File: config.mk
export PLATFORM = asap7
export DESIGN_NAME = leaf_rr_dispatch
export DESIGN_NICKNAME = d
export VERILOG_FILES = /design/src/rtl/leaf_rr_dispatch.sv
export SDC_FILE = /design/constraint.sdc
export NUM_CORES = 1
export LEC_CHECK = 0
export BUFFER_PORTS_ARGS = -buffer_cell BUFx2_ASAP7_75t_R
export CORE_ASPECT_RATIO = 1.4
export CORE_MARGIN = 0.5
export CORE_UTILIZATION = 50
export CORNER = TC
export DETAILED_ROUTE_END_ITERATION = 10
export PLACE_DENSITY = 0.73
export SETUP_SLACK_MARGIN = 15.0
export SLEW_MARGIN = 20
export SYNTH_ARGS = -nofsm -noshare
export SYNTH_HDL_FRONTEND = slang
export SYNTH_SLANG_ARGS = --single-unit
File: constraint.sdc
# times in ps, capacitances in fF
create_clock -name clk -period 741 [get_ports clk]
set_clock_uncertainty 20 [all_clocks]
set_input_delay 37.05 -clock clk [delete_from_list [all_inputs] [get_ports clk]]
set_output_delay 37.05 -clock clk [all_outputs]
set_load 0.5 [all_outputs]
File: src/rtl/leaf_rr_dispatch.sv
// leaf_rr_dispatch: FIFO-buffered round-robin dispatcher of work words to NUM_LEAVES leaves (optional LEAF_DISPATCH_CNT_EN adds dispatch_cnt)
module leaf_rr_dispatch #(
    parameter int NUM_LEAVES = 5,
    parameter int DATA_W     = 16,
    parameter int DEPTH      = 4
) (
    input  logic                    clk,
    input  logic                    rst_n,
    input  logic                    flush,
    input  logic                    in_valid,
    output logic                    in_ready,
    input  logic [DATA_W-1:0]       in_data,
    output logic [NUM_LEAVES-1:0]   out_valid,
    input  logic [NUM_LEAVES-1:0]   out_ready,
    output logic [DATA_W-1:0]       out_data,
`ifdef LEAF_DISPATCH_CNT_EN
    output logic [31:0]             dispatch_cnt,
`endif
    output logic [$clog2(DEPTH):0]  fifo_level
);
    localparam int AW = $clog2(DEPTH);
    localparam int LW = AW + 1;
    localparam int TW = $clog2(NUM_LEAVES);
    typedef enum logic {EMPTY, PRESENT} state_t;
    state_t state;
    logic [DATA_W-1:0] mem [DEPTH];
    logic [AW-1:0] wr_ptr, rd_ptr;
    logic [TW-1:0] next_tgt;
    logic push, xfer, load;
    assign in_ready = fifo_level != LW'(DEPTH);
    assign push = in_valid && in_ready;
    assign xfer = |(out_valid & out_ready);
    assign load = !flush && fifo_level != '0 && (state == EMPTY || xfer);
    // word storage; stale entries after flush are never read because pointers reset
    always_ff @(posedge clk)
        if (push) mem[wr_ptr] <= in_data;
    // FIFO pointers and occupancy; a pop is exactly an output-register load
    always_ff @(posedge clk or negedge rst_n)
        if (!rst_n) begin
            wr_ptr     <= '0;
            rd_ptr     <= '0;
            fifo_level <= '0;
        end else if (flush) begin
            wr_ptr     <= '0;
            rd_ptr     <= '0;
            fifo_level <= '0;
        end else begin
            if (push) wr_ptr <= wr_ptr + 1'b1;
            if (load) rd_ptr <= rd_ptr + 1'b1;
            fifo_level <= fifo_level + LW'(push) - LW'(load);
        end
    // output register FSM: present head to the next leaf in rotation, hold while stalled
    always_ff @(posedge clk or negedge rst_n)
        if (!rst_n) begin
            state     <= EMPTY;
            out_valid <= '0;
            out_data  <= '0;
            next_tgt  <= '0;
        end else if (flush) begin
            state     <= EMPTY;
            out_valid <= '0;
            next_tgt  <= '0;
        end else if (load) begin
            state     <= PRESENT;
            out_valid <= NUM_LEAVES'(1) << next_tgt;
            out_data  <= mem[rd_ptr];
            next_tgt  <= (next_tgt == TW'(NUM_LEAVES - 1)) ? '0 : next_tgt + 1'b1;
        end else if (xfer) begin
            state     <= EMPTY;
            out_valid <= '0;
        end
`ifdef LEAF_DISPATCH_CNT_EN
    // count completed transfers; a transfer coinciding with flush is dropped and not counted
    always_ff @(posedge clk or negedge rst_n)
        if (!rst_n) dispatch_cnt <= '0;
        else if (flush) dispatch_cnt <= '0;
        else if (xfer) dispatch_cnt <= dispatch_cnt + 32'd1;
`endif
endmodule

==> results.json, run 1 <==
{
  "drc": 0,
  "end_kind": "register",
  "setup_violations": 0,
  "antenna_cells": 0,
  "ys_seq_elements": 96,
  "clockBufferDepth": 2,
  "postSynthCellCount": 474,
  "num_rows": 49,
  "initial_utilization": 0.5100,
  "dr_total_vias": 4187,
  "grt_max_degree": 65,
  "yosys.area.top_type": "DFFHQNx1",
  "gp_congestion": 0.5283,
  "boundaryPins": 50,
  "fin_tns_setup_ps": 0,
  "min_path_type": "input pin to register",
  "m2_length_um": 408,
  "cts_buffers": 9,
  "synth_warnings": 1,
  "gr-total-overflow": 0,
  "hpwl_um": 694.7,
  "cts_resized": 0,
  "fmaxAchievable_mhz": 2342,
  "min_period_ps": 427.0,
  "synth.distinct_cells": 33,
  "drive_gt1_frac": 0.3351,
  "tightest_slew_ps": 188.0,
  "crit_type": "register to register",
  "hold_ws_ps": 2.347,
  "powerDensity_nw_per_um2": 9400,
  "cp_max_fo": 22,
  "finalCritPeriodShare": 0.5763,
  "m3_length_um": 549,
  "routed_wl_um": 1043,
  "slew_violations": 0,
  "worst_setup_path_start_kind": "register",
  "clk_latency_ps": 64,
  "register_area_sq_um": 30.79,
  "drv_cap": 0,
  "cts_tree": "done",
  "io_buffers": 49,
  "cts_root_buffer": "BUFx4",
  "p_leak_uw": 0.05262,
  "arrival_ps": 454,
  "fill_cells": 726,
  "wl_per_cell_um": 1.547,
  "drtPass1Iterations": 4,
  "yosysTopAreaCellShare": 0.2894,
  "clock-sinks": 96,
  "ir_drop_uv": 2656,
  "fin_util": 0.5812,
  "cts_max_level": 3,
  "die-area_sq_um": 153.0,
  "grt_pass1_wl_um": 1774,
  "syn_area_sq_um": 64.49,
  "syn_area_per_cell_sq_um": 0.1360,
  "cp_data_required_time_ps": 768,
  "m4_length_um": 62,
  "die_x_um": 10.60,
  "grt_usage": 0.08884,
  "core_area_sq_um": 126.5,
  "rsz0062_at_grt": "no",
  "via_per_inst": 6.212,
  "layout_common_cells": "BUFx2, NOR2x1, DFFHQNx1",
  "first_iter_violations": 62,
  "status": "finished clean",
  "yosys-top-cells-area": "DFFHQNx1, DFFASRHQNx1, NOR2x1",
  "multi_input_area_sq_um": 27.59,
  "grt_pass1_vias": 3948,
  "slew_headroom": 0.4124,
  "area_growth_pct": 13.97,
  "antenna_left": 0,
  "fp.dieH_um": 14.44,
  "nets": 598,
  "final_common_cell": "BUFx2",
  "hold_violations": 0,
  "seq_area_frac_synth": 0.4775,
  "clk_pin_slew_ps": 26
}
path summary, 6_finish.rpt:
| kind | start | to | slack (ps) | cells past startpoint |
|---|---|---|---|---|
| setup / recovery | out_valid[0]$_DFFE_PN0P_ | fifo_level[2]$_DFF_PN0_ | 314 | 9 |
| hold / removal | flush | wr_ptr[1]$_DFFE_PN0P_ | 2 | 4 |
| setup reg to reg | out_valid[0]$_DFFE_PN0P_ | fifo_level[2]$_DFF_PN0_ | 314 | 9 |
| hold reg to reg | mem[1][12]$_DFFE_PP_ | mem[1][12]$_DFFE_PP_ | 47 | 2 |
| max in group asynchronous | rst_n | fifo_level[0]$_DFF_PN0_ | 663 | 3 |
| min in group asynchronous | rst_n | out_data[0]$_DFFE_PN0P_ | 4 | 3 |
worst max-delay path: stages (launching register included):
cell         delay, ps
DFFASRHQNx1         66
INVx3               11
AO222x2             50
OAI21x1             88
NOR2x2              43
OAI21x1             25
FAx1                24
XNOR2x2             32
XNOR2x2             28
AND2x2              19
Yosys cell counts (all sizes together):
master	count
DFFHQN	64
TIEHI	1
AO221	2
OA211	33
DFFASRHQN	32
NAND2	35
OA21	21
INV	67
FA	1
NOR2	68
AOI211	1
OAI21	2
OR2	1
XNOR2	6
AO32	5
AND2	6
AOI21	1
AO222	1
BUF	30
AND3	7
OR3	22
AND4	1
AO21	67
metrics by stage:
| step | power [uW] | cells | instance area, sq um | setup WS, ps |
|---|---|---|---|---|
| after floorplan | 577.6 | 505 | 65.84 | 380.9 |
| after global placement | 608.8 | 624 | 69.42 | 324.5 |
| after detailed placement | 613.4 | 624 | 69.42 | 318.1 |
| after CTS | 694.2 | 674 | 73.50 | 313.1 |
| after global routing | 717.7 | 674 | 73.50 | 302.9 |
| final | 690.8 | 674 | 73.50 | 314.0 |
cell type report:
cell class / instances / share of cell area
clock inverter: 1 / 0.0005951
tap: 98 / 0.03888
multi-input combinational: 280 / 0.3753
sequential: 96 / 0.4190
tie: 32 / 0.01904
inverter: 67 / 0.04126
timing repair buffer: 86 / 0.08570
clock buffer: 14 / 0.02023
logic make-up after synthesis:
family                     synth area share
xor gates and xnor gates            0.01492
adders and majority gates          0.003165
AOI/OAI and AO/OA                    0.2114
buffers and inverters               0.09405
other                             0.0006783
and+or+nand+nor                      0.1983
DFF                                  0.4775
routing by layer:
layer	share of wire	vias to the layer above	GRT usage
M7	0	-	0
M6	0	0	0
M5	0.022	0	0.02642
M4	0.059	34	0.01814
M3	0.53	158	0.1864
M2	0.39	2292	0.2021
M1	-	1703	-
flip-flops by register name, indices dropped and copies added, names as in the netlist:
name	flops
mem	64
out_data	16
out_valid	5
fifo_level	3
next_tgt	3
rd_ptr	2
wr_ptr	2
state	1
where the power goes:
group          internal [uW]  switching, uW  leakage, uW  total [uW]
Sequential               273           53.4       0.0200         327
Combinational            163            120       0.0308         283
Clock                   35.3           45.7      0.00180        81.0
timing repair:
item,in CTS,in global routing
hold buffers,35,0
setup buffers,0,0
endpoints found under the setup margin,0,0
endpoints found under the hold margin,100,0
Power figures use the tool's default switching activity.
==> inputs of run 2 (changes only) <==
- clock period: 741 -> 430 ps (I/O delays scaled with it)
==> run 2 against run 1 <==
Net effect:
- maximum frequency up 16%
- non-clock buffer count grew 45
- cell count grew 6.8%
- design area up 5.3%
- hold slack worse by 0.14 ps
- critical endpoint unchanged
- highest routed layer unchanged
==> results.json, run 2 (same netlist as run 1, synthesis figures left out) <==
{
  "status": "finished clean",
  "rrSetupSlack_ps": 62,
  "via_per_inst": 6.069,
  "p_leak_uw": 0.05725,
  "nets": 643,
  "slew_violations": 0,
  "p_comb_frac": 0.424,
  "drive_gt1_frac": 0.3859,
  "cp_data_required_time_ps": 459,
  "final_common_cell": "BUFx2",
  "io_buffers": 49,
  "register_area_sq_um": 30.79,
  "clockBufferDepth": 2,
  "setup_violations": 0,
  "end_kind": "register",
  "cts_buffers": 9,
  "drtPass1Iterations": 4,
  "reg2reg_to": "fifo_level[2]$_DFF_PN0_",
  "largest_register_ffs": 64,
  "drc": 0,
  "use_m3": 0.2009,
  "antenna_left": 0,
  "cts_max_level": 3,
  "ir_drop_uv": 4457,
  "final_cells": 720,
  "grt_max_degree": 65,
  "die_x_um": 10.60,
  "r2r-start": "out_valid[3]$_DFFE_PN0P_",
  "regMostFlops": "mem",
  "hpwl_um": 708.7,
  "area_growth_pct": 19.96,
  "ff2ff_path_depth": 9,
  "grt_pass1_vias": 4219,
  "finalCritPeriodShare": 0.8552,
  "pwr-share-seq": 0.445,
  "hold_violations": 0,
  "use_m4": 0.02028,
  "dpl.cell_count": 628,
  "routed_wl_um": 1109,
  "layout_common_cells": "BUFx2, NOR2x1, DFFHQNx1",
  "powerDensity_nw_per_um2": 16220,
  "antenna_cells": 0,
  "fin_area_sq_um": 77.36,
  "slew_headroom": 0.5468,
  "worst_setup_path_start_kind": "register",
  "use_m2": 0.2061,
  "num_rows": 49,
  "clkPwrFrac": 0.131,
  "dr_total_vias": 4370,
  "grt_usage": 0.09356,
  "rsz0062_at_grt": "no",
  "wl_per_cell_um": 1.540,
  "fmaxAchievable_mhz": 2719,
  "grt_pass1_wl_um": 1848,
  "core_area_sq_um": 126.5,
  "drv_cap": 0,
  "gr-total-overflow": 0,
  "p_switching_uw": 397.3,
  "min_path_type": "input pin to async pin",
  "clk_latency_ps": 65,
  "dpl-instance-area_sq_um": 69.88,
  "boundaryPins": 50,
  "min_period_ps": 367.7,
  "clock-sinks": 96,
  "first_iter_violations": 49,
  "cts_tree": "done",
  "m3_length_um": 588,
  "top_usage_layer": "M2",
  "p_int_uw": 857.1,
  "fill_cells": 698,
  "top_regs": "mem: 64 flops, out_data: 16 flops, out_valid: 5 flops",
  "clk_pin_slew_ps": 27,
  "arrival_ps": 397,
  "m4_length_um": 95,
  "initial_utilization": 0.5100,
  "switching_share": 0.3167,
  "die-area_sq_um": 153.0,
  "fp.dieH_um": 14.44,
  "cp_max_fo": 9,
  "m2_length_um": 396,
  "tightest_slew_ps": 145.0,
  "crit_type": "register to register",
  "multi_input_area_sq_um": 27.59,
  "cts_root_buffer": "BUFx4",
  "fin_tns_setup_ps": 0,
  "gp_congestion": 0.5431
}
-- run 2: cell count changes in the layout (fill, tap and decap cells not counted), sizes merged --
| cell | change |
|---|---|
| BUF | +44 |
| INV | +2 |
-- run 2: routing by layer --
metal / vias up / part of all wire
M7: - / 0
M3: 204 / 0.53
M6: 0 / 0
M4: 33 / 0.086
M5: 0 / 0.025
M2: 2339 / 0.36
M1: 1794 / -
-- run 2: per-stage QoR --
stage                     hold WS (ps)  total power [uW]  utilization  setup WS [ps]
after floorplan                 -19.66             995.3            -          69.90
after global placement           29.70              1055       0.5526          69.12
after detailed placement         30.01              1063       0.5526          64.63
after CTS                        2.527              1257       0.6118          60.15
after global routing             4.802              1301       0.6118          49.76
final                            2.208              1254       0.6118          62.26
-- run 2: power groups by stage --
stage	logic [uW]	clock network (uW)	registers, uW
2_1_floorplan	436	0	560
3_3_place_gp	488	0	567
3_5_place_dp	494	0	569
4_1_cts	533	166	558
5_1_grt	563	173	565
6_report	532	164	558
-- run 2: repair_timing --
item | in CTS | in global routing
endpoints found under the hold margin | 111 | 0
hold buffers | 76 | 0
gates resized for setup | 0 | 0
endpoints found under the setup margin | 0 | 0
setup buffers | 0 | 0
-- run 2: worst max path at each step --
stage / from / to / slack (ps) / depth (start not counted)
finish: out_valid[3]$_DFFE_PN0P_ / fifo_level[2]$_DFF_PN0_ / 62 / 9
global route: out_valid[3]$_DFFE_PN0P_ / fifo_level[2]$_DFF_PN0_ / 50 / 9
CTS: out_valid[3]$_DFFE_PN0P_ / fifo_level[2]$_DFF_PN0_ / 60 / 9
detailed placement: out_valid[3]$_DFFE_PN0P_ / fifo_level[2]$_DFF_PN0_ / 65 / 9
global placement: out_valid[3]$_DFFE_PN0P_ / fifo_level[2]$_DFF_PN0_ / 69 / 9
floorplan: fifo_level[1]$_DFF_PN0_ / fifo_level[2]$_DFF_PN0_ / 70 / 10
-- run 2: cell type report --
| type | instances | share of cell area |
|---|---|---|
| sequential | 96 | 0.3980 |
| multi-input combinational | 280 | 0.3566 |
| timing repair buffer | 131 | 0.1261 |
| inverter | 67 | 0.03920 |
| tap | 98 | 0.03694 |
| clock buffer | 13 | 0.02205 |
| tie | 32 | 0.01809 |
| clock inverter | 3 | 0.003015 |
-- run 2: critical path: stages, from the launching register on --
cell and delay [ps]:
DFFASRHQNx1 66, INVx3 11, AO222x2 49, OAI21x1 45, AND2x2 32, OAI21x1 12, FAx1 26, XNOR2x2 42
XNOR2x2 29, AND2x2 19
==> inputs of run 3 (changes only) <==
==> constraint.sdc (replaced) <==
# times in ps, capacitances in fF
create_clock -name clk -period 430 [get_ports clk]
set_clock_uncertainty 20 [all_clocks]
set_input_delay 86 -clock clk [delete_from_list [all_inputs] [get_ports clk]]
set_output_delay 86 -clock clk [all_outputs]
set_load 0.5 [all_outputs]
==> run 3 against run 2 <==
Net effect:
- routed wire length is 8.1% lower
- clock-buffer cell count decreased by 2
- first-iteration DRC count up 140%
- setup slack better by 23 ps
- critical path depth unchanged
==> results.json, run 3 (same netlist as run 1, synthesis figures left out) <==
{
  "min_period_ps": 345.0,
  "antenna_cells": 0,
  "grt_max_degree": 65,
  "cp_max_fo": 4,
  "reg2reg_to": "fifo_level[2]$_DFF_PN0_",
  "wl_per_cell_um": 1.580,
  "clk_latency_ps": 66,
  "die_x_um": 10.60,
  "hold_path_depth": 2,
  "clock-sinks": 96,
  "p_int_uw": 800.6,
  "hpwl_um": 696.9,
  "slew_headroom": 0.5614,
  "status": "finished clean",
  "post-cts-setup-buffers": 0,
  "gr-total-overflow": 0,
  "fmaxAchievable_mhz": 2898,
  "m4_length_um": 83,
  "setup_violations": 0,
  "r2r-start": "fifo_level[1]$_DFF_PN0_",
  "fin_area_sq_um": 71.40,
  "register_area_sq_um": 30.79,
  "gp_congestion": 0.5526,
  "area_growth_pct": 10.72,
  "final_common_cell": "NOR2x1",
  "fin_util": 0.5646,
  "drive_gt1_frac": 0.3016,
  "die-area_sq_um": 153.0,
  "num_rows": 49,
  "arrival_ps": 375,
  "m3_length_um": 512,
  "holdPathEnd": "mem[1][3]$_DFFE_PP_",
  "largest_register_ffs": 64,
  "routed_wl_um": 1019,
  "dr_total_vias": 3960,
  "grt_pass1_wl_um": 1696,
  "ff2ff_path_depth": 9,
  "io_buffers": 49,
  "grt_usage": 0.08672,
  "boundaryPins": 50,
  "fin_tns_setup_ps": 0,
  "via_per_inst": 6.140,
  "drc": 0,
  "switching_share": 0.3224,
  "p_switching_uw": 381.0,
  "top_regs": "mem: 64 flops, out_data: 16 flops, out_valid: 5 flops",
  "clk_pin_slew_ps": 30,
  "layout_common_cells": "NOR2x1, DFFHQNx1, INVx1",
  "fill_cells": 655,
  "antenna_left": 0,
  "dpl-instance-area_sq_um": 70.00,
  "cts_max_level": 3,
  "clockBufferDepth": 2,
  "cts_hold_buf": 0,
  "cp_data_required_time_ps": 460,
  "cts_root_buffer": "BUFx4",
  "end_kind": "register",
  "core_area_sq_um": 126.5,
  "rsz0062_at_grt": "no",
  "hold_violations": 0,
  "slew_violations": 0,
  "first_iter_violations": 119,
  "ir_drop_uv": 4196,
  "clkPwrFrac": 0.112,
  "m2_length_um": 390,
  "pwr-share-seq": 0.472,
  "tightest_slew_ps": 140.4,
  "crit_type": "register to register",
  "fp.dieH_um": 14.44,
  "nets": 569,
  "min_path_type": "input pin to register",
  "rrSetupSlack_ps": 85,
  "cts_tree": "done",
  "p_leak_uw": 0.05112,
  "powerDensity_nw_per_um2": 16550,
  "finalPower_uw": 1182,
  "regMostFlops": "mem",
  "min-delay-start": "in_data[3]",
  "cts_resized": 0,
  "cts_buffers": 9,
  "grt_pass1_vias": 3780,
  "initial_utilization": 0.5100,
  "worst_setup_path_start_kind": "register",
  "finalCritPeriodShare": 0.8024,
  "p_comb_frac": 0.416,
  "drtPass1Iterations": 4,
  "multi_input_area_sq_um": 27.59,
  "drv_cap": 0
}
run 3: changes by cell type in the layout (fill, tap and decap cells not counted):
cell    previous run  this run
BUFx10             4         0
INVx4              1         0
BUFx6f             0         1
INVx3              4         6
BUFx4f             0         1
BUFx3              5         7
BUFx2            125        50
BUFx8              1         0
run 3: through the flow:
step / setup slack (ps) / cells / hold WS (ps)
after floorplan: 53.93 / 505 / 44.84
after global placement: 58.01 / 630 / 47.29
after detailed placement: 54.49 / 630 / 47.13
after CTS: 83.09 / 645 / 21.82
after global routing: 74.83 / 645 / 19.53
final: 84.98 / 645 / 21.73
run 3: worst max-delay path by stage:
stage	startpoint	endpoint	cells past startpoint
after floorplan	out_ready[3]	fifo_level[2]$_DFF_PN0_	9
after global placement	out_ready[3]	fifo_level[2]$_DFF_PN0_	9
after detailed placement	out_ready[3]	fifo_level[2]$_DFF_PN0_	9
after CTS	fifo_level[1]$_DFF_PN0_	fifo_level[2]$_DFF_PN0_	9
after global routing	fifo_level[1]$_DFF_PN0_	fifo_level[2]$_DFF_PN0_	9
final	fifo_level[1]$_DFF_PN0_	fifo_level[2]$_DFF_PN0_	9
run 3: metal layers:
metal  vias up  part of all wire  global-route usage
M1        1645                 -                   -
M7           -                 0                   0
M5           0             0.031             0.03016
M6           0                 0                   0
M3         185              0.50              0.1785
M4          33             0.081             0.02188
M2        2097              0.38              0.1935
run 3: worst max-delay path, stage by stage, from the launching register on:
cell	delay (ps)
DFFASRHQNx1	79
AND3x1	39
NOR2x1	19
OAI21x1	19
AND2x2	27
OAI21x1	12
FAx1	26
XNOR2x2	42
XNOR2x2	28
AND2x2	19
run 3: layout make-up:
cell class | instances | area share
tie cells | 32 | 0.01960
clock buffers | 11 | 0.01552
inverters | 67 | 0.04247
flip-flops and latches | 96 | 0.4313
multi-input cells | 280 | 0.3864
repair buffers | 57 | 0.06065
well taps | 98 | 0.04002
clock inverters | 4 | 0.004084
run 3: power by group through the flow:
stage / clock network [uW] / logic (uW) / registers (uW)
4_1_cts: 134 / 495 / 558
2_1_floorplan: 0 / 436 / 560
3_3_place_gp: 0 / 488 / 568
5_1_grt: 142 / 521 / 566
3_5_place_dp: 0 / 493 / 569
6_report: 132 / 492 / 557
